### src/rtl/reg_access_ctrl.sv
// reg_access_ctrl: command-driven initiator for a single-port register file.
// Accepts read / write / block-copy commands over a valid/ready handshake,
// sequences the register file's we/addr/din/dout port, and returns exactly
// one response per command. The register file loads dout one edge after an
// address is presented with we low, so every read spends a settling cycle
// before the data is captured.
module reg_access_ctrl #(
  parameter int BIT = 8,
  parameter int SZB = 4
) (
  input  logic           clock,
  input  logic           reset,
  input  logic           cmd_valid,
  output logic           cmd_ready,
  input  logic [1:0]     cmd_op,
  input  logic [SZB-1:0] cmd_addr,
  input  logic [SZB-1:0] cmd_addr2,
  input  logic [SZB-1:0] cmd_len,
  input  logic [BIT-1:0] cmd_data,
  output logic           rsp_valid,
  input  logic           rsp_ready,
  output logic [BIT-1:0] rsp_data,
  output logic           rsp_err,
  output logic           busy,
  output logic           rf_we,
  output logic [SZB-1:0] rf_addr,
  output logic [BIT-1:0] rf_din,
  input  logic [BIT-1:0] rf_dout
);

  typedef enum logic [2:0] {
    IDLE,
    RD_WAIT,
    RD_CAP,
    WR,
    CP_RD,
    CP_WAIT,
    CP_WR,
    RSP
  } state_t;

  localparam logic [1:0] OP_READ  = 2'b00;
  localparam logic [1:0] OP_WRITE = 2'b01;
  localparam logic [1:0] OP_COPY  = 2'b10;

  state_t         state;
  logic [SZB-1:0] src;
  logic [SZB-1:0] dst;
  logic [SZB-1:0] len;
  // Words already copied; one bit wider than the address so it can hold a
  // full 2**SZB-word count without aliasing.
  logic [SZB:0]   count;
  logic [SZB:0]   count_inc;
  logic [SZB-1:0] src_inc;
  logic [SZB-1:0] dst_inc;

  // Next-word values; address increments wrap naturally at 2**SZB.
  assign count_inc = count + 1'b1;
  assign src_inc   = src + 1'b1;
  assign dst_inc   = dst + 1'b1;

  // Single FSM: every output is a register updated on the state transition.
  always_ff @(posedge clock or posedge reset) begin
    if (reset) begin
      state     <= IDLE;
      cmd_ready <= 1'b1;
      rsp_valid <= 1'b0;
      rsp_data  <= '0;
      rsp_err   <= 1'b0;
      busy      <= 1'b0;
      rf_we     <= 1'b0;
      rf_addr   <= '0;
      rf_din    <= '0;
      src       <= '0;
      dst       <= '0;
      len       <= '0;
      count     <= '0;
    end else begin
      case (state)
        IDLE: begin
          if (cmd_valid && cmd_ready) begin
            cmd_ready <= 1'b0;
            busy      <= 1'b1;
            case (cmd_op)
              OP_READ: begin
                rf_addr <= cmd_addr;
                state   <= RD_WAIT;
              end
              OP_WRITE: begin
                rf_we   <= 1'b1;
                rf_addr <= cmd_addr;
                rf_din  <= cmd_data;
                state   <= WR;
              end
              OP_COPY: begin
                src   <= cmd_addr;
                dst   <= cmd_addr2;
                len   <= cmd_len;
                count <= '0;
                if (cmd_len == '0) begin
                  // Zero-length copy: answer immediately, touch nothing.
                  rsp_valid <= 1'b1;
                  rsp_data  <= '0;
                  rsp_err   <= 1'b0;
                  state     <= RSP;
                end else begin
                  rf_addr <= cmd_addr;
                  state   <= CP_RD;
                end
              end
              default: begin
                rsp_valid <= 1'b1;
                rsp_data  <= '0;
                rsp_err   <= 1'b1;
                state     <= RSP;
              end
            endcase
          end
        end
        // Register file latches dout from rf_addr on this edge.
        RD_WAIT: state <= RD_CAP;
        RD_CAP: begin
          rsp_data  <= rf_dout;
          rsp_valid <= 1'b1;
          state     <= RSP;
        end
        // The write happens on this edge; rf_din still holds the command data.
        WR: begin
          rf_we     <= 1'b0;
          rsp_data  <= rf_din;
          rsp_valid <= 1'b1;
          state     <= RSP;
        end
        CP_RD: state <= CP_WAIT;
        CP_WAIT: begin
          rf_we   <= 1'b1;
          rf_addr <= dst;
          rf_din  <= rf_dout;
          state   <= CP_WR;
        end
        CP_WR: begin
          rf_we <= 1'b0;
          src   <= src_inc;
          dst   <= dst_inc;
          count <= count_inc;
          if (count_inc == {1'b0, len}) begin
            rsp_data  <= {{(BIT-SZB){1'b0}}, len};
            rsp_valid <= 1'b1;
            state     <= RSP;
          end else begin
            rf_addr <= src_inc;
            state   <= CP_RD;
          end
        end
        RSP: begin
          if (rsp_ready) begin
            rsp_valid <= 1'b0;
            rsp_err   <= 1'b0;
            cmd_ready <= 1'b1;
            busy      <= 1'b0;
            state     <= IDLE;
          end
        end
        default: state <= IDLE;
      endcase
    end
  end

endmodule

### config.mk
export PLATFORM = asap7
export DESIGN_NAME = reg_access_ctrl
export DESIGN_NICKNAME = d
export VERILOG_FILES = /design/src/rtl/reg_access_ctrl.sv
export SDC_FILE = /design/constraint.sdc
export NUM_CORES = 1
export LEC_CHECK = 0
export BUFFER_PORTS_ARGS = -buffer_cell BUFx2_ASAP7_75t_R
export CAP_MARGIN = 20
export CORE_UTILIZATION = 40
export CORNER = TC
export DETAILED_ROUTE_END_ITERATION = 7
export PLACE_DENSITY_LB_ADDON = 0.25
export SETUP_SLACK_MARGIN = 5.0
export SLEW_MARGIN = 30
export SYNTH_ARGS = -nofsm -noshare
export SYNTH_HDL_FRONTEND = slang
export SYNTH_SLANG_ARGS = --single-unit
### constraint.sdc
# times in ps, capacitances in fF
create_clock -name clock -period 570 [get_ports clock]
set_input_delay 85.5 -clock clock [delete_from_list [all_inputs] [get_ports clock]]
set_output_delay 85.5 -clock clock [all_outputs]
set_load 0.5 [all_outputs]
### asap7_excerpts/config.mk
# Some lines of asap7/config.mk
# A value set with ?= is a default, which the design's own settings replace.
export DONT_USE_CELLS          = *x1p*_ASAP7* *xp*_ASAP7*
export DONT_USE_CELLS          += SDF* ICG*
export IO_PLACER_H             ?= M4
export IO_PLACER_V             ?= M5
export PLACE_DENSITY ?= 0.60
export MIN_ROUTING_LAYER       ?= M2
export MIN_CLK_ROUTING_LAYER   ?= M4
export MAX_ROUTING_LAYER       ?= M7
### asap7_excerpts/tech.lef
# Some lines of asap7/lef/asap7_tech_1x_201209.lef
LAYER M1
  TYPE ROUTING ;
  DIRECTION VERTICAL ;
  PITCH 0.036 ;
  WIDTH 0.018 ;
END M1
LAYER M2
  TYPE ROUTING ;
  DIRECTION HORIZONTAL ;
  WIDTH 0.018 ;
  PITCH 0.045 0.036 ;
END M2
LAYER M3
  TYPE ROUTING ;
  DIRECTION VERTICAL ;
  PITCH 0.036 ;
  WIDTH 0.018 ;
END M3
LAYER M4
  TYPE ROUTING ;
  DIRECTION HORIZONTAL ;
  PITCH 0.048 ;
  WIDTH 0.024 ;
END M4
LAYER M5
  TYPE ROUTING ;
  DIRECTION VERTICAL ;
  PITCH 0.048 ;
  WIDTH 0.024 ;
END M5
LAYER M6
  TYPE ROUTING ;
  DIRECTION HORIZONTAL ;
  PITCH 0.064 ;
  WIDTH 0.032 ;
END M6
LAYER M7
  TYPE ROUTING ;
  DIRECTION VERTICAL ;
  PITCH 0.064 ;
  WIDTH 0.032 ;
  TYPE ROUTING ;
  DIRECTION VERTICAL ;
END M7
# Some lines of asap7/lef/asap7sc7p5t_28_R_1x_220121a.lef
SITE asap7sc7p5t
  CLASS CORE ;
  SIZE 0.054 BY 0.270 ;
END asap7sc7p5t
### asap7_excerpts/setRC.tcl
# Some lines of asap7/setRC.tcl
# kohm/um and fF/um, for estimates until the routed wires are extracted.
set_layer_rc -layer M2 -resistance 4.62311E-02 -capacitance 1.84542E-01
set_layer_rc -layer M3 -resistance 3.63251E-02 -capacitance 1.53955E-01
set_layer_rc -layer M4 -resistance 2.03083E-02 -capacitance 1.89434E-01
set_layer_rc -layer M5 -resistance 1.93005E-02 -capacitance 1.71593E-01
set_layer_rc -layer M6 -resistance 1.18619E-02 -capacitance 1.76146E-01
set_layer_rc -layer M7 -resistance 1.25311E-02 -capacitance 1.47030E-01
set_wire_rc -signal -resistance 3.23151E-02 -capacitance 1.73323E-01
set_wire_rc -clock -resistance 5.13971E-02 -capacitance 1.44549E-01
### asap7_excerpts/cells.lib
/* Excerpt of the cell library that the flow read, with its values unchanged. Cells: for some kinds
   of gate, the type with the most instances after synthesis of the first run. Some cells of the
   worst setup path after synthesis of the first run are included. Delay tables are given for some
   arcs of that path, cut to the rows and columns near its slews and loads. Of an arc's conditions,
   only those that set its delay on the path are kept. All files have the units and conditions of
   the first. Other cells, attributes and tables are omitted. */
/* asap7/lib/NLDM/asap7sc7p5t_AO_RVT_TT_nldm_211120.lib.gz */
library (asap7sc7p5t_AO_RVT_TT_nldm_211120) {
  delay_model : table_lookup;
  capacitive_load_unit (1,ff);
  leakage_power_unit : "1pW";
  time_unit : "1ps";
  voltage_unit : "1V";
  nom_temperature : 25;
  nom_voltage : 0.7;
  operating_conditions (PVT_0P7V_25C) {
    process : 1;
    temperature : 25;
    voltage : 0.7;
  }
  lu_table_template (delay_template_7x7_x1) {
    variable_1 : input_net_transition;
    variable_2 : total_output_net_capacitance;
  }
  cell (AO21x1_ASAP7_75t_R) {
    area : 0.08748;
    leakage_power () {
      value : 121.333;
    }
    pin (Y) {
      direction : output;
      function : "(A1 * A2) + (B)";
      max_capacitance : 46.08;
      timing () {
        related_pin : "B";
        timing_sense : positive_unate;
        timing_type : combinational;
        when : "(!A1 * A2)";
        cell_fall (delay_template_7x7_x1) {
          index_1 ("10, 20, 40");
          index_2 ("0.72, 1.44");
          values ( \
            "22.0584, 25.1099", \
            "24.6174, 27.6486", \
            "28.9417, 32.0751" \
          );
        }
      }
    }
    pin (A1) {
      direction : input;
      capacitance : 0.556025;
      rise_capacitance : 0.556025;
      fall_capacitance : 0.547479;
    }
    pin (A2) {
      direction : input;
      capacitance : 0.57002;
      rise_capacitance : 0.57002;
      fall_capacitance : 0.56961;
    }
    pin (B) {
      direction : input;
      capacitance : 0.570737;
      rise_capacitance : 0.56451;
      fall_capacitance : 0.570737;
    }
  }
  cell (AO222x2_ASAP7_75t_R) {
    area : 0.17496;
    pin (Y) {
      direction : output;
      function : "(A1 * A2) + (B1 * B2) + (C1 * C2)";
      max_capacitance : 92.16;
      timing () {
        related_pin : "A2";
        timing_sense : positive_unate;
        timing_type : combinational;
        when : "(A1 * B1 * !B2 * C1 * !C2)";
        cell_fall (delay_template_7x7_x1) {
          index_1 ("10, 20, 40");
          index_2 ("1.44, 2.88");
          values ( \
            "44.8763, 49.3274", \
            "47.1198, 51.5539", \
            "51.2084, 55.6502" \
          );
        }
      }
    }
    pin (A1) {
      direction : input;
      capacitance : 0.547959;
      rise_capacitance : 0.540763;
      fall_capacitance : 0.547959;
    }
    pin (A2) {
      direction : input;
      capacitance : 0.514666;
      rise_capacitance : 0.51466;
      fall_capacitance : 0.514666;
    }
    pin (B1) {
      direction : input;
      capacitance : 0.544398;
      rise_capacitance : 0.537763;
      fall_capacitance : 0.544398;
    }
    pin (B2) {
      direction : input;
      capacitance : 0.499046;
      rise_capacitance : 0.499046;
      fall_capacitance : 0.497786;
    }
    pin (C1) {
      direction : input;
      capacitance : 0.589144;
      rise_capacitance : 0.589144;
      fall_capacitance : 0.588244;
    }
    pin (C2) {
      direction : input;
      capacitance : 0.545787;
      rise_capacitance : 0.545787;
      fall_capacitance : 0.538596;
    }
  }
}
/* asap7/lib/NLDM/asap7sc7p5t_INVBUF_RVT_TT_nldm_220122.lib.gz */
library (asap7sc7p5t_INVBUF_RVT_TT_nldm_211120) {
  lu_table_template (delay_template_7x7_x1) {
    variable_1 : input_net_transition;
    variable_2 : total_output_net_capacitance;
  }
  cell (BUFx2_ASAP7_75t_R) {
    area : 0.0729;
    pin (Y) {
      direction : output;
      function : "A";
      max_capacitance : 92.16;
      timing () {
        related_pin : "A";
        timing_sense : positive_unate;
        timing_type : combinational;
        cell_fall (delay_template_7x7_x1) {
          index_1 ("5, 10");
          index_2 ("2.88, 5.76");
          values ( \
            "21.5177, 26.7805", \
            "23.2247, 28.4881" \
          );
        }
      }
    }
    pin (A) {
      direction : input;
      capacitance : 0.534279;
      rise_capacitance : 0.534279;
      fall_capacitance : 0.53423;
    }
  }
  cell (INVx1_ASAP7_75t_R) {
    area : 0.04374;
    leakage_power () {
      value : 51.1588;
    }
    pin (Y) {
      direction : output;
      function : "!A";
      max_capacitance : 46.08;
    }
    pin (A) {
      direction : input;
      capacitance : 0.619928;
      rise_capacitance : 0.619928;
      fall_capacitance : 0.619647;
    }
  }
}
/* asap7/lib/NLDM/asap7sc7p5t_OA_RVT_TT_nldm_211120.lib.gz */
library (asap7sc7p5t_OA_RVT_TT_nldm_211120) {
  lu_table_template (delay_template_7x7_x1) {
    variable_1 : input_net_transition;
    variable_2 : total_output_net_capacitance;
  }
  cell (OAI21x1_ASAP7_75t_R) {
    area : 0.11664;
    pin (Y) {
      direction : output;
      function : "(!A1 * !A2) + (!B)";
      max_capacitance : 46.08;
      timing () {
        related_pin : "B";
        timing_sense : negative_unate;
        timing_type : combinational;
        when : "(!A1 * A2)";
        cell_fall (delay_template_7x7_x1) {
          index_1 ("10, 20, 40, 80");
          index_2 ("0.72, 1.44");
          values ( \
            "9.81541, 11.8825", \
            "12.418, 15.0063", \
            "15.9785, 19.4435", \
            "20.6534, 25.3402" \
          );
        }
      }
    }
    pin (A1) {
      direction : input;
      capacitance : 1.1124;
      rise_capacitance : 1.1124;
      fall_capacitance : 1.09705;
    }
    pin (A2) {
      direction : input;
      capacitance : 0.952497;
      rise_capacitance : 0.952497;
      fall_capacitance : 0.952422;
    }
    pin (B) {
      direction : input;
      capacitance : 1.25069;
      rise_capacitance : 1.24855;
      fall_capacitance : 1.25069;
    }
  }
}
/* asap7/lib/NLDM/asap7sc7p5t_SEQ_RVT_TT_nldm_220123.lib */
library (asap7sc7p5t_SEQ_RVT_TT_nldm_220123) {
  cell (DFFASRHQNx1_ASAP7_75t_R) {
    area : 0.37908;
    leakage_power () {
      value : 288.555;
    }
    pin (QN) {
      direction : output;
      function : "IQN";
      max_capacitance : 46.08;
    }
    pin (CLK) {
      direction : input;
      capacitance : 0.462899;
      rise_capacitance : 0.462899;
      fall_capacitance : 0.461096;
    }
    pin (D) {
      direction : input;
      capacitance : 0.561679;
      rise_capacitance : 0.561679;
      fall_capacitance : 0.558755;
    }
    pin (RESETN) {
      direction : input;
      capacitance : 0.73979;
      rise_capacitance : 0.73979;
      fall_capacitance : 0.737324;
    }
    pin (SETN) {
      direction : input;
      capacitance : 1.07945;
      rise_capacitance : 1.07724;
      fall_capacitance : 1.07945;
    }
    ff (IQN,IQNN) {
      clear : "!SETN";
      clocked_on : "CLK";
      next_state : "!D";
      preset : "!RESETN";
    }
  }
}
/* asap7/lib/NLDM/asap7sc7p5t_SIMPLE_RVT_TT_nldm_211120.lib.gz */
library (asap7sc7p5t_SIMPLE_RVT_TT_nldm_211120) {
  lu_table_template (delay_template_7x7_x1) {
    variable_1 : input_net_transition;
    variable_2 : total_output_net_capacitance;
  }
  cell (NAND2x1_ASAP7_75t_R) {
    area : 0.08748;
    pin (Y) {
      direction : output;
      function : "(!A) + (!B)";
      max_capacitance : 46.08;
      timing () {
        related_pin : "A";
        timing_sense : negative_unate;
        timing_type : combinational;
        cell_rise (delay_template_7x7_x1) {
          index_1 ("10, 20, 40");
          index_2 ("1.44, 2.88");
          values ( \
            "15.154, 20.9162", \
            "18.7545, 24.5881", \
            "25.3203, 32.1452" \
          );
        }
      }
    }
    pin (A) {
      direction : input;
      capacitance : 0.990183;
      rise_capacitance : 0.990183;
      fall_capacitance : 0.953971;
    }
    pin (B) {
      direction : input;
      capacitance : 0.990331;
      rise_capacitance : 0.988843;
      fall_capacitance : 0.990331;
    }
  }
  cell (OR4x1_ASAP7_75t_R) {
    area : 0.10206;
    pin (Y) {
      direction : output;
      function : "(A) + (B) + (C) + (D)";
      max_capacitance : 46.08;
      timing () {
        related_pin : "D";
        timing_sense : positive_unate;
        timing_type : combinational;
        cell_fall (delay_template_7x7_x1) {
          index_1 ("5, 10");
          index_2 ("0.72, 1.44, 2.88, 5.76");
          values ( \
            "36.674, 40.7448, 47.3437, 58.3922", \
            "37.6846, 41.7428, 48.3407, 59.393" \
          );
        }
      }
    }
    pin (A) {
      direction : input;
      capacitance : 0.596175;
      rise_capacitance : 0.596175;
      fall_capacitance : 0.592498;
    }
    pin (B) {
      direction : input;
      capacitance : 0.551855;
      rise_capacitance : 0.541074;
      fall_capacitance : 0.551855;
    }
    pin (C) {
      direction : input;
      capacitance : 0.547777;
      rise_capacitance : 0.537029;
      fall_capacitance : 0.547777;
    }
    pin (D) {
      direction : input;
      capacitance : 0.567232;
      rise_capacitance : 0.554792;
      fall_capacitance : 0.567232;
    }
  }
}
# Yosys cells after proc, flatten, opt, wreduce, memory -nomap -nowiden
# Cells that the tools add are included.
[word_totals]
out_inout_bits = 25
register_bits = 45
wordCells = 106
[classes]
addsub = 3
reduce_logical = 24
eq_ne = 20
n_mux = 46
[ops]
columns = ["cell", "n"]
rows = [
  ["$mux 8", 5],
  ["$pmux 8 s2", 2],
  ["$pmux 8 s4", 1],
  ["$mux 4", 7],
  ["$pmux 4 s2", 3],
  ["$pmux 3 s7", 1],
  ["$reduce_and 3->1", 5],
  ["$reduce_and 5->1", 3],
  ["$eq 3x3->1 const B", 4],
  ["$pmux 4 s3", 1],
  ["$mux 1", 11],
  ["$mux 5", 2],
  ["$ne 2x2->1 const B", 5],
  ["$pmux 1 s2", 5],
  ["$pmux 5 s2", 1],
  ["$pmux 3 s3", 1],
  ["$add 4x1->4 const B", 2],
  ["$reduce_bool 4->1", 2],
  ["$eq 3x2->1 const B", 2],
  ["$mux 3", 2],
  ["$ne 3x3->1 const B", 2],
  ["$reduce_and 6->1", 1],
  ["$reduce_bool 2->1", 3],
  ["$reduce_bool 3->1", 2],
  ["other kinds (16)", 20],
]

# Longest topological paths before layout
# Gate-level depths: netlist of the first run.
[logic_depth]
depth_word = 5
depth_mapped = 8
ltp_nobuf = 6

# Worst setup path after synthesis of the first run
# No wires, ideal clock.
[synth_timing]
path_kind = "in2reg"
from = "in cmd_len[3]"
to = "reg rsp_data[4]"
cell_stages = 7
required_time_ps = 561.5
arrival_ps = 279.1
setup_ps = 8.5
slack_ps = 282.4
cell_sequence = "OR4x1 -> AO21x1 -> NAND2x1 -> OAI21x1 -> AO21x1 -> BUFx2 -> AO222x2"
[synth_via]
elab_chain_len = 3
[synth_lines]
columns = ["item", "line", "source"]
rows = [
  ["start, declared", "18", "input logic [SZB-1:0] cmd_len,"],
  ["$logic_not 4->1", "100", "if (cmd_len == '0) begin"],
  ["$ne 3x3->1 (no line)", "--", ""],
  ["$reduce_and 5->1 (no line)", "--", ""],
  ["end signal, assigned", "123", "rsp_data <= rf_dout;"],
  ["end signal, assigned", "130", "rsp_data <= rf_din;"],
  ["end signal, assigned", "147", "rsp_data <= {{(BIT-SZB){1'b0}}, len};"],
  ["end, declared", "22", "output logic [BIT-1:0] rsp_data,"],
]
# Every way passes these cells.
# A chain may end at the register's enable or synchronous reset.

# Final worst setup path of the first run
[layout_timing]
from = "reg state[0]"
to = "reg rf_addr[2]"
[layout_via]
elab_chain_len = 3
elab_cells_between_ends = 10
classes_between = "eq/ne: 6; mux: 1; reduce/logical: 3"
[layout_lines]
columns = ["item", "line", "source"]
rows = [
  ["start, declared", "46", "state_t state;"],
  ["start signal, assigned", "65", "state <= IDLE;"],
  ["start signal, assigned", "87", "state <= RD_WAIT;"],
  ["start signal, assigned", "93", "state <= WR;"],
  ["$eq 3x3->1 or $logic_not 3->1 (tied branches)", "79", "case (state)"],
  ["$ne 2x2->1 (no line) (tied with other cells)", "--", ""],
  ["$reduce_and 5->1 (no line)", "--", ""],
  ["end signal, assigned", "86", "rf_addr <= cmd_addr;"],
  ["end signal, assigned", "91", "rf_addr <= cmd_addr;"],
  ["end signal, assigned", "107", "rf_addr <= cmd_addr;"],
  ["end, declared", "26", "output logic [SZB-1:0] rf_addr,"],
]
# Parallel ways exist; a longest one is shown, timed or not.

# The excerpt's cells in the synthesized netlist of the first run
[synth_cell_usage]
columns = ["cell", "n", "total_area_um2"]
rows = [
  ["INVx1", 49, 2.143],
  ["DFFASRHQNx1", 45, 17.059],
  ["AO21x1", 42, 3.674],
  ["OAI21x1", 9, 1.050],
  ["BUFx2", 6, 0.437],
  ["NAND2x1", 5, 0.437],
  ["AO222x2", 4, 0.700],
  ["OR4x1", 2, 0.204],
  ["types not in the excerpt (27)", 138, 14.507],
  ["total", 300, 40.212],
]

# Slew, load and delay along the worst setup path after synthesis of the first run
# No wires, ideal clock.
[synth_launch]
path_kind = "in2reg"
port_arrival_ps = 85.5
[synth_path_arcs]
columns = ["cell", "arc", "edges", "input_slew_ps", "load_cap_fF", "arc_delay_ps"]
rows = [
  ["OR4x1", "D->Y", "fall->fall", 0.0, 1.64, 40.7],
  ["AO21x1", "A2->Y", "fall->fall", 20.6, 1.78, 27.7],
  ["NAND2x1", "A->Y", "fall->rise", 16.7, 1.82, 19.1],
  ["OAI21x1", "B->Y", "rise->fall", 23.9, 0.57, 12.5],
  ["AO21x1", "B->Y", "fall->fall", 13.1, 0.53, 22.1],
  ["BUFx2", "A->Y", "fall->fall", 8.8, 5.08, 26.8],
  ["AO222x2", "A2->Y", "fall->fall", 21.4, 0.56, 44.7],
]
[synth_capture]
arrival_ps = 279.1
required_time_ps = 561.5
slack_ps = 282.4

==> metrics.md, run 1 <==
| Metric | Value |
|---|---|
| Status | complete, no violations |
| Setup violators final | 0 |
| Max Cap Viol | 0 |
| Period utilisation layout | 66.0% |
| Die Ht | 12.0 um |
| Global-route usage over all layers | a little over 7% |
| Max Slew Vio Count | 0 |
| Vias in the first global route | about 2900 |
| I/O pin count | 59 |
| Post-route cell area | approximately 48 um^2 |
| #FFs+latches synth | 45 |
| CP arrival | between 400 and 500 ps |
| Max Fclk | 2660 MHz |
| Num CTS Buffers | 5 |
| Number of gates resized after CTS | 0 |
| Hold slack | 31.5 ps |
| Vias | 3055 |
| PD cells | 11400 mW/mm^2 |
| Final min period | 376 ps |
| Slew margin rel. | 52.4% |
| ANT nets after route | 0 |
| DP Area | 47.0 um^2 |
| Setup slack at placement | 205 ps |
| R2R Setup Slk | 194 ps |
| Worst skew pair latency | roughly 55 ps |
| Final clock skew | around 6.1 ps |
| DRT iter0 DRCs | 96 |
| Num rows | 36 |
| Yosys cell types | 35 |
| Hpwl dp | 636 um |
| Vias per cell | 6.53 |
| Post-Syn Area | just over 40 um^2 |
| Setup tns final | 0 ps |
| FF-to-FF Start | state[0] |
| Post-Route WL | 836 um |
| Die area | approximately 140 um^2 |
| RSZ-0062 raised after global routing | false |
| Largest net degree at the start of global routing | 46 |
| Startpoint Class | register |
| Power share of the clock group | 8.3% |
| Sw Share | 39.2% |
| Flop pwr share | 35.5% |
| R2r worst-path depth | 5 |
| Post CTS Setup Buffer Count | 0 |
| Gate power share | 56.2% |
| Tightest Hold Check Type | in -> async |
| DR pass1 iterations | 4 |
| IO Port Bufs | 58 |
| Critical Path Source | state[0] |
| Lkg Pwr | around 32 nW |
| First-pass GRT wire length | ~1400 um |
| Critical Path End | rf_addr[2] |
| Worst ir drop on vdd | 3240 uV |
| H-tree depth | 2 |
| Cells after synthesis | 300 |
| Synth warnings | 1 |
| Inserted Diodes | 0 |
| Critical Path End Type | register |
| Die extent in x | 12.0 um |
| # fillers | about 530 |
| Synth Area per Inst | 0.134 um^2 |
| Critical path class | reg -> reg |
| CP max FO | 19 |
| Worst-path clk slew | 41 ps |
| Post-route setup slack | 194 ps |
| Seq/Total Area, Yosys | 42.4% |
| Share of layout cells above drive strength 1 | 34.6% |
| CTS Hold Bufs | 0 |
| Slew @ Worst Pin | 152 ps |
| Clock sink count | 45 |
| WL M2 | between 300 and 400 um |
| Routed len/inst | roughly 1.8 um |
| Int Pwr | 332 uW |
| Endpoints failing hold | 0 |
| CTS Buffer Depth | 2 |
| M4 wire len | around 74 um |
| Clock root buffer | BUFx2 |
| GP Congestion | ~0.58 |
| Core ar. | 97.1 um^2 |
| Clock tree from TritonCTS | built |
| RR Endpoint | rf_addr[2] |
| Starting Density | 41.4% |
| M3 WL | 389 um |
| Post-layout util | between 40% and 50% |
| Grt ovf | 0 |
| DRC Markers | 0 |
| Final Net Count | 430 |
| P&R area growth vs syn | 19.7% |
| P_sw | 215 uW |
| Required time of the critical path | a little over 600 ps |
==> sequential cells by signal, indices dropped and copies added, names as in the netlist, 3 cells and up <==
register / cells
rf_din: 8
rsp_data: 8
count: 5
dst: 4
len: 4
rf_addr: 4
src: 4
state: 3
==> through the flow <==
step                total power, mW  cells
detailed placement            0.504    459
finish                        0.547    468
CTS                           0.548    466
global route                  0.570    468
floorplan                     0.461    344
global placement              0.502    459
==> cell families after synthesis <==
kind of cell | share of synthesized area [%]
buffers and inverters | 9.06
DFF | 42.4
other | 0.109
and+or+nand+nor | 19.3
xor gates and xnor gates | 2.43
AOI/OAI and AO/OA | 26.7
==> worst max-delay path: stages (launching register included) <==
cell and delay (ps):
DFFASRHQNx1 120, INVx1 65, AND3x1 75, AOI211x1 44, NOR2x1 30, OA22x2 28
==> how the worst min path moves through the flow <==
stage               cells after the start     endpoint        from  slack, ps
floorplan                               1         busy        busy         55
global placement                        1         busy        busy         57
detailed placement                      1         busy        busy         57
CTS                                     2       len[2]  cmd_len[2]         44
global route                            2    rf_din[5]       reset         31
finish                                  2  rsp_data[5]       reset         31
==> synth_stat cells (all sizes together) <==
master	number	share of area (%)
AND3	18	4.5
OAI21	9	2.6
XNOR2	4	1.6
AO222	4	1.7
AND2	19	4.1
OA22	2	0.73
BUF	15	3.6
NAND3	1	0.40
INV	50	5.5
DFFASRHQN	45	42
AOI21	1	0.29
OR4	2	0.51
OR2	7	1.5
OR3	12	2.6
AND4	2	0.51
AO32	11	3.2
TIEHI	1	0.11
AO221	4	1.5
OA21	17	4.3
AO21	44	9.6
AOI211	1	0.44
XOR2	2	0.80
NAND2	5	1.1
NOR2	17	4.0
OA31	1	0.54
OA211	6	1.7
==> per-layer routing <==
metal | track usage [%] | up-vias | part of all wire [%]
M1 | - | 1168 | -
M4 | 2.12 | 46 | 8.9
M5 | 2.83 | 0 | 5.4
M2 | 16.5 | 1686 | 39
M3 | 13.5 | 155 | 47
M7 | 0 | - | 0
M6 | 0 | 0 | 0
==> cell type report <==
class | instances | area, um^2 | area share [%]
Tie cell | 45 | 1.97 | 4.09
Inverter | 50 | 2.23 | 4.63
Timing Repair Buffer | 60 | 4.69 | 9.75
Clock buffer | 7 | 0.612 | 1.27
Sequential cell | 45 | 17.1 | 35.4
Multi-Input combinational cell | 189 | 19.5 | 40.4
Tap cell | 72 | 2.10 | 4.36
==> cells in the final DEF, fill, tap and decap left out, types with 12 or more instances in the layout <==
master / instances
INVx1: 48
BUFx2: 64
DFFASRHQNx1: 45
TIEHIx1: 45
OR3x1: 12
AND2x2: 19
OA21x2: 17
AO21x1: 42
NOR2x1: 15
AND3x1: 15
==> power groups by stage <==
stage	Clock [mW]	Sequential [mW]	Combinational, mW
after floorplan	0	0.178	0.282
after global placement	0	0.197	0.305
after detailed placement	0	0.197	0.307
after CTS	0.0460	0.194	0.308
after global routing	0.0483	0.198	0.324
final	0.0452	0.194	0.308
Power figures use the tool's default switching activity.
==> run 2: changes to the inputs <==
==> constraint.sdc (replaced) <==
# times in ps, capacitances in fF
create_clock -name clock -period 330 [get_ports clock]
set_input_delay 49.5 -clock clock [delete_from_list [all_inputs] [get_ports clock]]
set_output_delay 49.5 -clock clock [all_outputs]
set_load 0.5 [all_outputs]
==> metrics.md, run 2 (synthesized netlist as in run 1, its figures left out) <==
| Metric | Value |
|---|---|
| Most frequent CP cell | AND3x4 |
| Flop pwr share | 32.8% (-2.7 points) |
| Status | complete, no violations |
| Endpoints failing hold | 0 (unchanged) |
| Startpoint Class | register |
| Die area | 145 um^2 (unchanged) |
| Tightest Hold Check Type | in -> reg |
| H-tree depth | 2 (unchanged) |
| Final clock skew | 5.45 ps (-0.677 ps) |
| Post-Place Cells | 470 (+2.4%) |
| Vias in the first global route | 2991 (+3.8%) |
| Worst skew pair latency | 56 ps (about the same) |
| P&R area growth vs syn | 21.0% |
| Commonest non-fill, non-tap cell in the layout | BUFx2 |
| DRC Markers | 0 (unchanged) |
| CP cell instances | AND3x4, AND3x4, AND3x2, NOR2x2, OA21x2, AO21x1 |
| Number of gates resized after CTS | 0 (unchanged) |
| Num CTS Buffers | 5 (unchanged) |
| Die Ht | 12.0 um (unchanged) |
| Hpwl dp | 670 um (+5.4%) |
| Required time of the critical path | 384 ps (-231 ps) |
| Finished Layout Cells | 477 (+1.9%) |
| Power share of the clock group | 8.3% (about the same) |
| Critical Path End Type | register |
| Max Cap Viol | 0 (unchanged) |
| Worst ir drop on vdd | 5930 uV (+83%) |
| Clock root buffer | BUFx2 |
| RSZ-0062 raised after global routing | false |
| Slew @ Worst Pin | 128 ps (-24.7 ps) |
| ANT nets after route | 0 (unchanged) |
| Max Slew Vio Count | 0 (unchanged) |
| Worst-path clk slew | 41 ps (about the same) |
| Vias per cell | 6.59 (+1.0%) |
| Share of layout cells above drive strength 1 | 36.0% (+1.5 points) |
| Critical path class | reg -> reg |
| Inserted Diodes | 0 (unchanged) |
| Die extent in x | 12.0 um (unchanged) |
| Largest net degree at the start of global routing | 27 (-41%) |
| Global-route usage over all layers | 7.39% (+0.30 points) |
| Vias | 3145 (+2.9%) |
| Period utilisation layout | 92.0% (+26 points) |
| GP Congestion | 0.572 (-0.56%) |
| Sw Share | 39.0% (-0.19 points) |
| Starting Density | 41.4% (unchanged) |
| IO Port Bufs | 58 (unchanged) |
| Storage cell area | 17.1 um^2 (unchanged) |
| Setup tns final | 0 ps (unchanged) |
| Final Net Count | 439 (+2.1%) |
| Core ar. | 97.1 um^2 (unchanged) |
| PD cells | 19900 mW/mm^2 (+75%) |
| DR pass1 iterations | 4 (unchanged) |
| Clock sink count | 45 (unchanged) |
| Num rows | 36 (unchanged) |
| Lkg Pwr | 33.0 nW (+2.5%) |
| CP max FO | 13 (-6) |
| CTS Hold Bufs | 0 (unchanged) |
| Grt ovf | 0 (unchanged) |
| Area of the multi-input gates | 19.5 um^2 (unchanged) |
| CP arrival | 357 ps (-64 ps) |
| Final min period | 304 ps (-72.9 ps) |
| CTS Buffer Depth | 2 (unchanged) |
| Worst path max stage delay | 90 ps (-30 ps) |
| Slew margin rel. | 60.1% (+7.7 points) |
| DRT iter0 DRCs | 72 (-25%) |
| Largest regs | rf_din x8, rsp_data x8, count x5 |
| Max Fclk | 3290 MHz (+24%) |
| Post CTS Setup Buffer Count | 0 (unchanged) |
| Clock tree from TritonCTS | built |
| First-pass GRT wire length | 1410 um (+4.1%) |
| Worst path slowest cell | DFFASRHQNx1 |
| I/O pin count | 59 (unchanged) |
| # fillers | 551 (+3.8%) |
| Post-Route WL | 871 um (+4.2%) |
| Gate power share | 58.9% (+2.7 points) |
| Int Pwr | 591 uW (+78%) |
| Routed len/inst | 1.83 um (+2.2%) |
| Commonest cells after routing, fill and taps aside | BUFx2, INVx1, DFFASRHQNx1, TIEHIx1, AO21x1 |
| Setup violators final | 0 (unchanged) |
| P_sw | 378 uW (+76%) |
[run 2: path summary, 6_finish.rpt]
path	cells after the start	end	slack, ps	start
worst max-delay path	6	count[1]	26	state[2]
worst min-delay path	2	len[2]	9	cmd_len[2]
worst max register to register	6	count[1]	26	state[2]
worst min register to register	1	busy	54	busy
max in group asynchronous	3	rf_addr[0]	218	reset
min in group asynchronous	2	rf_din[2]	12	reset
[run 2: through the flow]
step	utilization [%]	hold WS, ps	power (mW)	worst slack [ps]	area (um^2)
2_1_floorplan	-	54.7	0.795	53.5	42.1
6_report	50.1	8.66	0.969	26.5	48.7
3_5_place_dp	49.4	57.2	0.895	33.4	48.0
4_1_cts	50.1	7.36	0.973	28.5	48.7
5_1_grt	50.1	2.88	1.01	19.6	48.7
3_3_place_gp	49.4	57.1	0.891	37.6	48.0
[run 2: power by group through the flow]
stage / clock, mW / combinational (mW) / sequential (mW)
2_1_floorplan: 0 / 0.488 / 0.308
3_3_place_gp: 0 / 0.568 / 0.323
3_5_place_dp: 0 / 0.571 / 0.324
4_1_cts: 0.0819 / 0.573 / 0.318
5_1_grt: 0.0865 / 0.602 / 0.323
6_report: 0.0804 / 0.571 / 0.318
[run 2: critical path: cells and delay by family, from the launching register on]
| kind | cells | cell delay (ps) |
|---|---|---|
| flops | 1 | 90 |
| compound gates | 2 | 52 |
| simple gates | 4 | 156 |
[run 2: metal layers]
layer,GRT usage (%),vias up,wire (um)
M1,-,1186,-
M2,17.5,1738,349
M3,14.2,181,406
M4,2.09,40,76
M5,2.47,0,39
M6,0,0,0
M7,0,-,0
[run 2: cell type report]
class                      instances  area share (%)
clock inverter                     1           0.150
tap                               72            4.32
timing repair buffer              69            10.7
tie                               45            4.05
inverter                          50            4.58
sequential                        45            35.1
clock buffer                       6            1.17
multi-input combinational        189            40.0
==> run 3: changes to the inputs <==
--- a/config.mk
+++ b/config.mk
@@ -5,7 +5,8 @@
 export SDC_FILE = /design/constraint.sdc
 export NUM_CORES = 1
 export LEC_CHECK = 0
-export BUFFER_PORTS_ARGS = -buffer_cell BUFx2_ASAP7_75t_R
+export ABC_CLOCK_PERIOD_IN_PS = 330
+export BUFFER_PORTS_ARGS = -buffer_cell BUFx4_ASAP7_75t_R
 export CAP_MARGIN = 20
 export CORE_UTILIZATION = 40
 export CORNER = TC
==> metrics.md, run 3 (synthesized netlist as in run 1, its figures left out) <==
| Metric | Value |
|---|---|
| Vias in the first global route | 2986 (-0.17%) |
| Slew @ Worst Pin | 97.3 ps (-30.2 ps) |
| Status | complete, no violations |
| Area of the multi-input gates | 19.5 um^2 (unchanged) |
| Final clock skew | 6.28 ps (+0.825 ps) |
| Die area | 145 um^2 (unchanged) |
| Commonest cells after routing, fill and taps aside | BUFx4, INVx1, DFFASRHQNx1, TIEHIx1, AO21x1 |
| Die Ht | 12.0 um (unchanged) |
| CTS Hold Bufs | 0 (unchanged) |
| P&R area growth vs syn | 25.4% |
| Post-Place Cells | 470 (unchanged) |
| RR Endpoint | count[1] |
| Global-route usage over all layers | 7.31% (-0.081 points) |
| CP arrival | 369 ps (+12 ps) |
| Worst path max stage delay | 97 ps (+7 ps) |
| Post-layout util | 51.9% (+1.8 points) |
| Worst path slowest cell | DFFASRHQNx1 |
| Starting Density | 41.4% (unchanged) |
| Critical Path Source | state[1] |
| DP Area | 49.7 um^2 (+3.5%) |
| Worst ir drop on vdd | 6100 uV (+2.9%) |
| H-tree depth | 2 (unchanged) |
| Required time of the critical path | 384 ps (about the same) |
| ANT nets after route | 0 (unchanged) |
| Slew margin rel. | 69.6% (+9.4 points) |
| Max Cap Viol | 0 (unchanged) |
| # fillers | 541 (-1.8%) |
| FF-to-FF Start | state[1] |
| CTS Buffer Depth | 2 (unchanged) |
| DRC Markers | 0 (unchanged) |
| R2r worst-path depth | 6 (unchanged) |
| Num rows | 36 (unchanged) |
| Vias per cell | 6.47 (-1.9%) |
| Endpoints failing hold | 0 (unchanged) |
| Max Fclk | 3170 MHz (-3.8%) |
| DRT iter0 DRCs | 43 (-40%) |
| Routed len/inst | 1.80 um (-1.2%) |
| Post-Route WL | 862 um (-1.0%) |
| PnR Total Power | 1.00 mW (+3.4%) |
| Critical path class | reg -> reg |
| I/O pin count | 59 (unchanged) |
| Most frequent CP cell | AND3x4 |
| Number of gates resized after CTS | 0 (unchanged) |
| R2R Setup Slk | 14 ps (-12 ps) |
| Clock sink count | 45 (unchanged) |
| CP cell instances | AND3x4, AND3x4, AND3x2, NOR2x2, OA21x2, AO21x1 |
| First-pass GRT wire length | 1400 um (-1.1%) |
| Setup tns final | 0 ps (unchanged) |
| Final min period | 316 ps (+12.1 ps) |
| Period utilisation layout | 95.7% (+3.7 points) |
| CP max FO | 13 (unchanged) |
| Inserted Diodes | 0 (unchanged) |
| Tightest Hold Check Type | in -> async |
| Worst-path clk slew | 44 ps (+3 ps) |
| Num CTS Buffers | 5 (unchanged) |
| Critical Path End Type | register |
| Largest regs | rf_din x8, rsp_data x8, count x5 |
| Hpwl dp | 670 um (about the same) |
| Finished Layout Cells | 478 (+0.21%) |
| GP Congestion | 0.566 (-1.0%) |
| Share of layout cells above drive strength 1 | 36.2% (+0.16 points) |
| Clock tree from TritonCTS | built |
| Final Net Count | 439 (unchanged) |
| PD cells | 19900 mW/mm^2 (-0.19%) |
| Grt ovf | 0 (unchanged) |
| DR pass1 iterations | 3 (-1) |
| Storage cell area | 17.1 um^2 (unchanged) |
| Critical Path End | count[1] |
| Commonest non-fill, non-tap cell in the layout | BUFx4 |
| Max Slew Vio Count | 0 (unchanged) |
| Core ar. | 97.1 um^2 (unchanged) |
| Worst skew pair latency | 56 ps (about the same) |
| Post-route cell area | 50.4 um^2 (+3.6%) |
| Setup violators final | 0 (unchanged) |
| Largest net degree at the start of global routing | 27 (unchanged) |
| Post CTS Setup Buffer Count | 0 (unchanged) |
| Lkg Pwr | 36.2 nW (+9.9%) |
| Startpoint Class | register |
| Clock root buffer | BUFx2 |
| Die extent in x | 12.0 um (unchanged) |
| Vias | 3093 (-1.7%) |
| RSZ-0062 raised after global routing | false |
| IO Port Bufs | 58 (unchanged) |
==> run 3: changes by cell type in the layout (fill, tap and decap cells not counted), sizes merged <==
cell,delta
INV,+1
==> run 3: worst max-delay path, delay by kind of cell, from the launching register on <==
family | cells | cell delay (ps)
simple gates | 4 | 158
flops | 1 | 97
compound gates | 2 | 52
==> run 3: how the worst min path moves through the flow <==
stage | start | endpoint | slack [ps]
floorplan | busy | busy | 55
CTS | reset | rf_din[2] | 9
finish | reset | rf_din[2] | 10
detailed placement | rsp_valid | rsp_valid | 58
global placement | rsp_valid | rsp_valid | 57
global route | cmd_len[2] | len[2] | 8
==> run 3: layer usage <==
layer,wire length [um],vias up,global-route usage (%)
M7,0,-,0
M6,0,0,0
M5,37,0,2.58
M4,91,40,2.23
M3,400,195,14.1
M2,334,1671,17.0
M1,-,1187,-
==> run 3: stage by stage <==
step	hold slack [ps]	setup slack, ps
3_3_place_gp	57.4	28.6
4_1_cts	9.43	16.1
2_1_floorplan	54.7	53.5
5_1_grt	8.13	10.1
6_report	10.3	14.3
3_5_place_dp	58.2	24.2
==> run 3: final cells by class <==
type | instances | share of cell area, %
Inverter | 50 | 4.42
Multi-Input combinational cell | 189 | 38.6
Clock buffer | 6 | 1.13
Tie cell | 45 | 3.90
Sequential cell | 45 | 33.8
Timing Repair Buffer | 69 | 13.6
Clock inverter | 2 | 0.289
Tap cell | 72 | 4.16
==> run 3: report_power, final <==
part | switching [mW] | leakage [nW] | internal (mW)
Sequential | 0.0594 | 7.65 | 0.257
Combinational | 0.269 | 27.8 | 0.332
Clock | 0.0535 | 0.801 | 0.0307
Total | 0.382 | 36.2 | 0.620
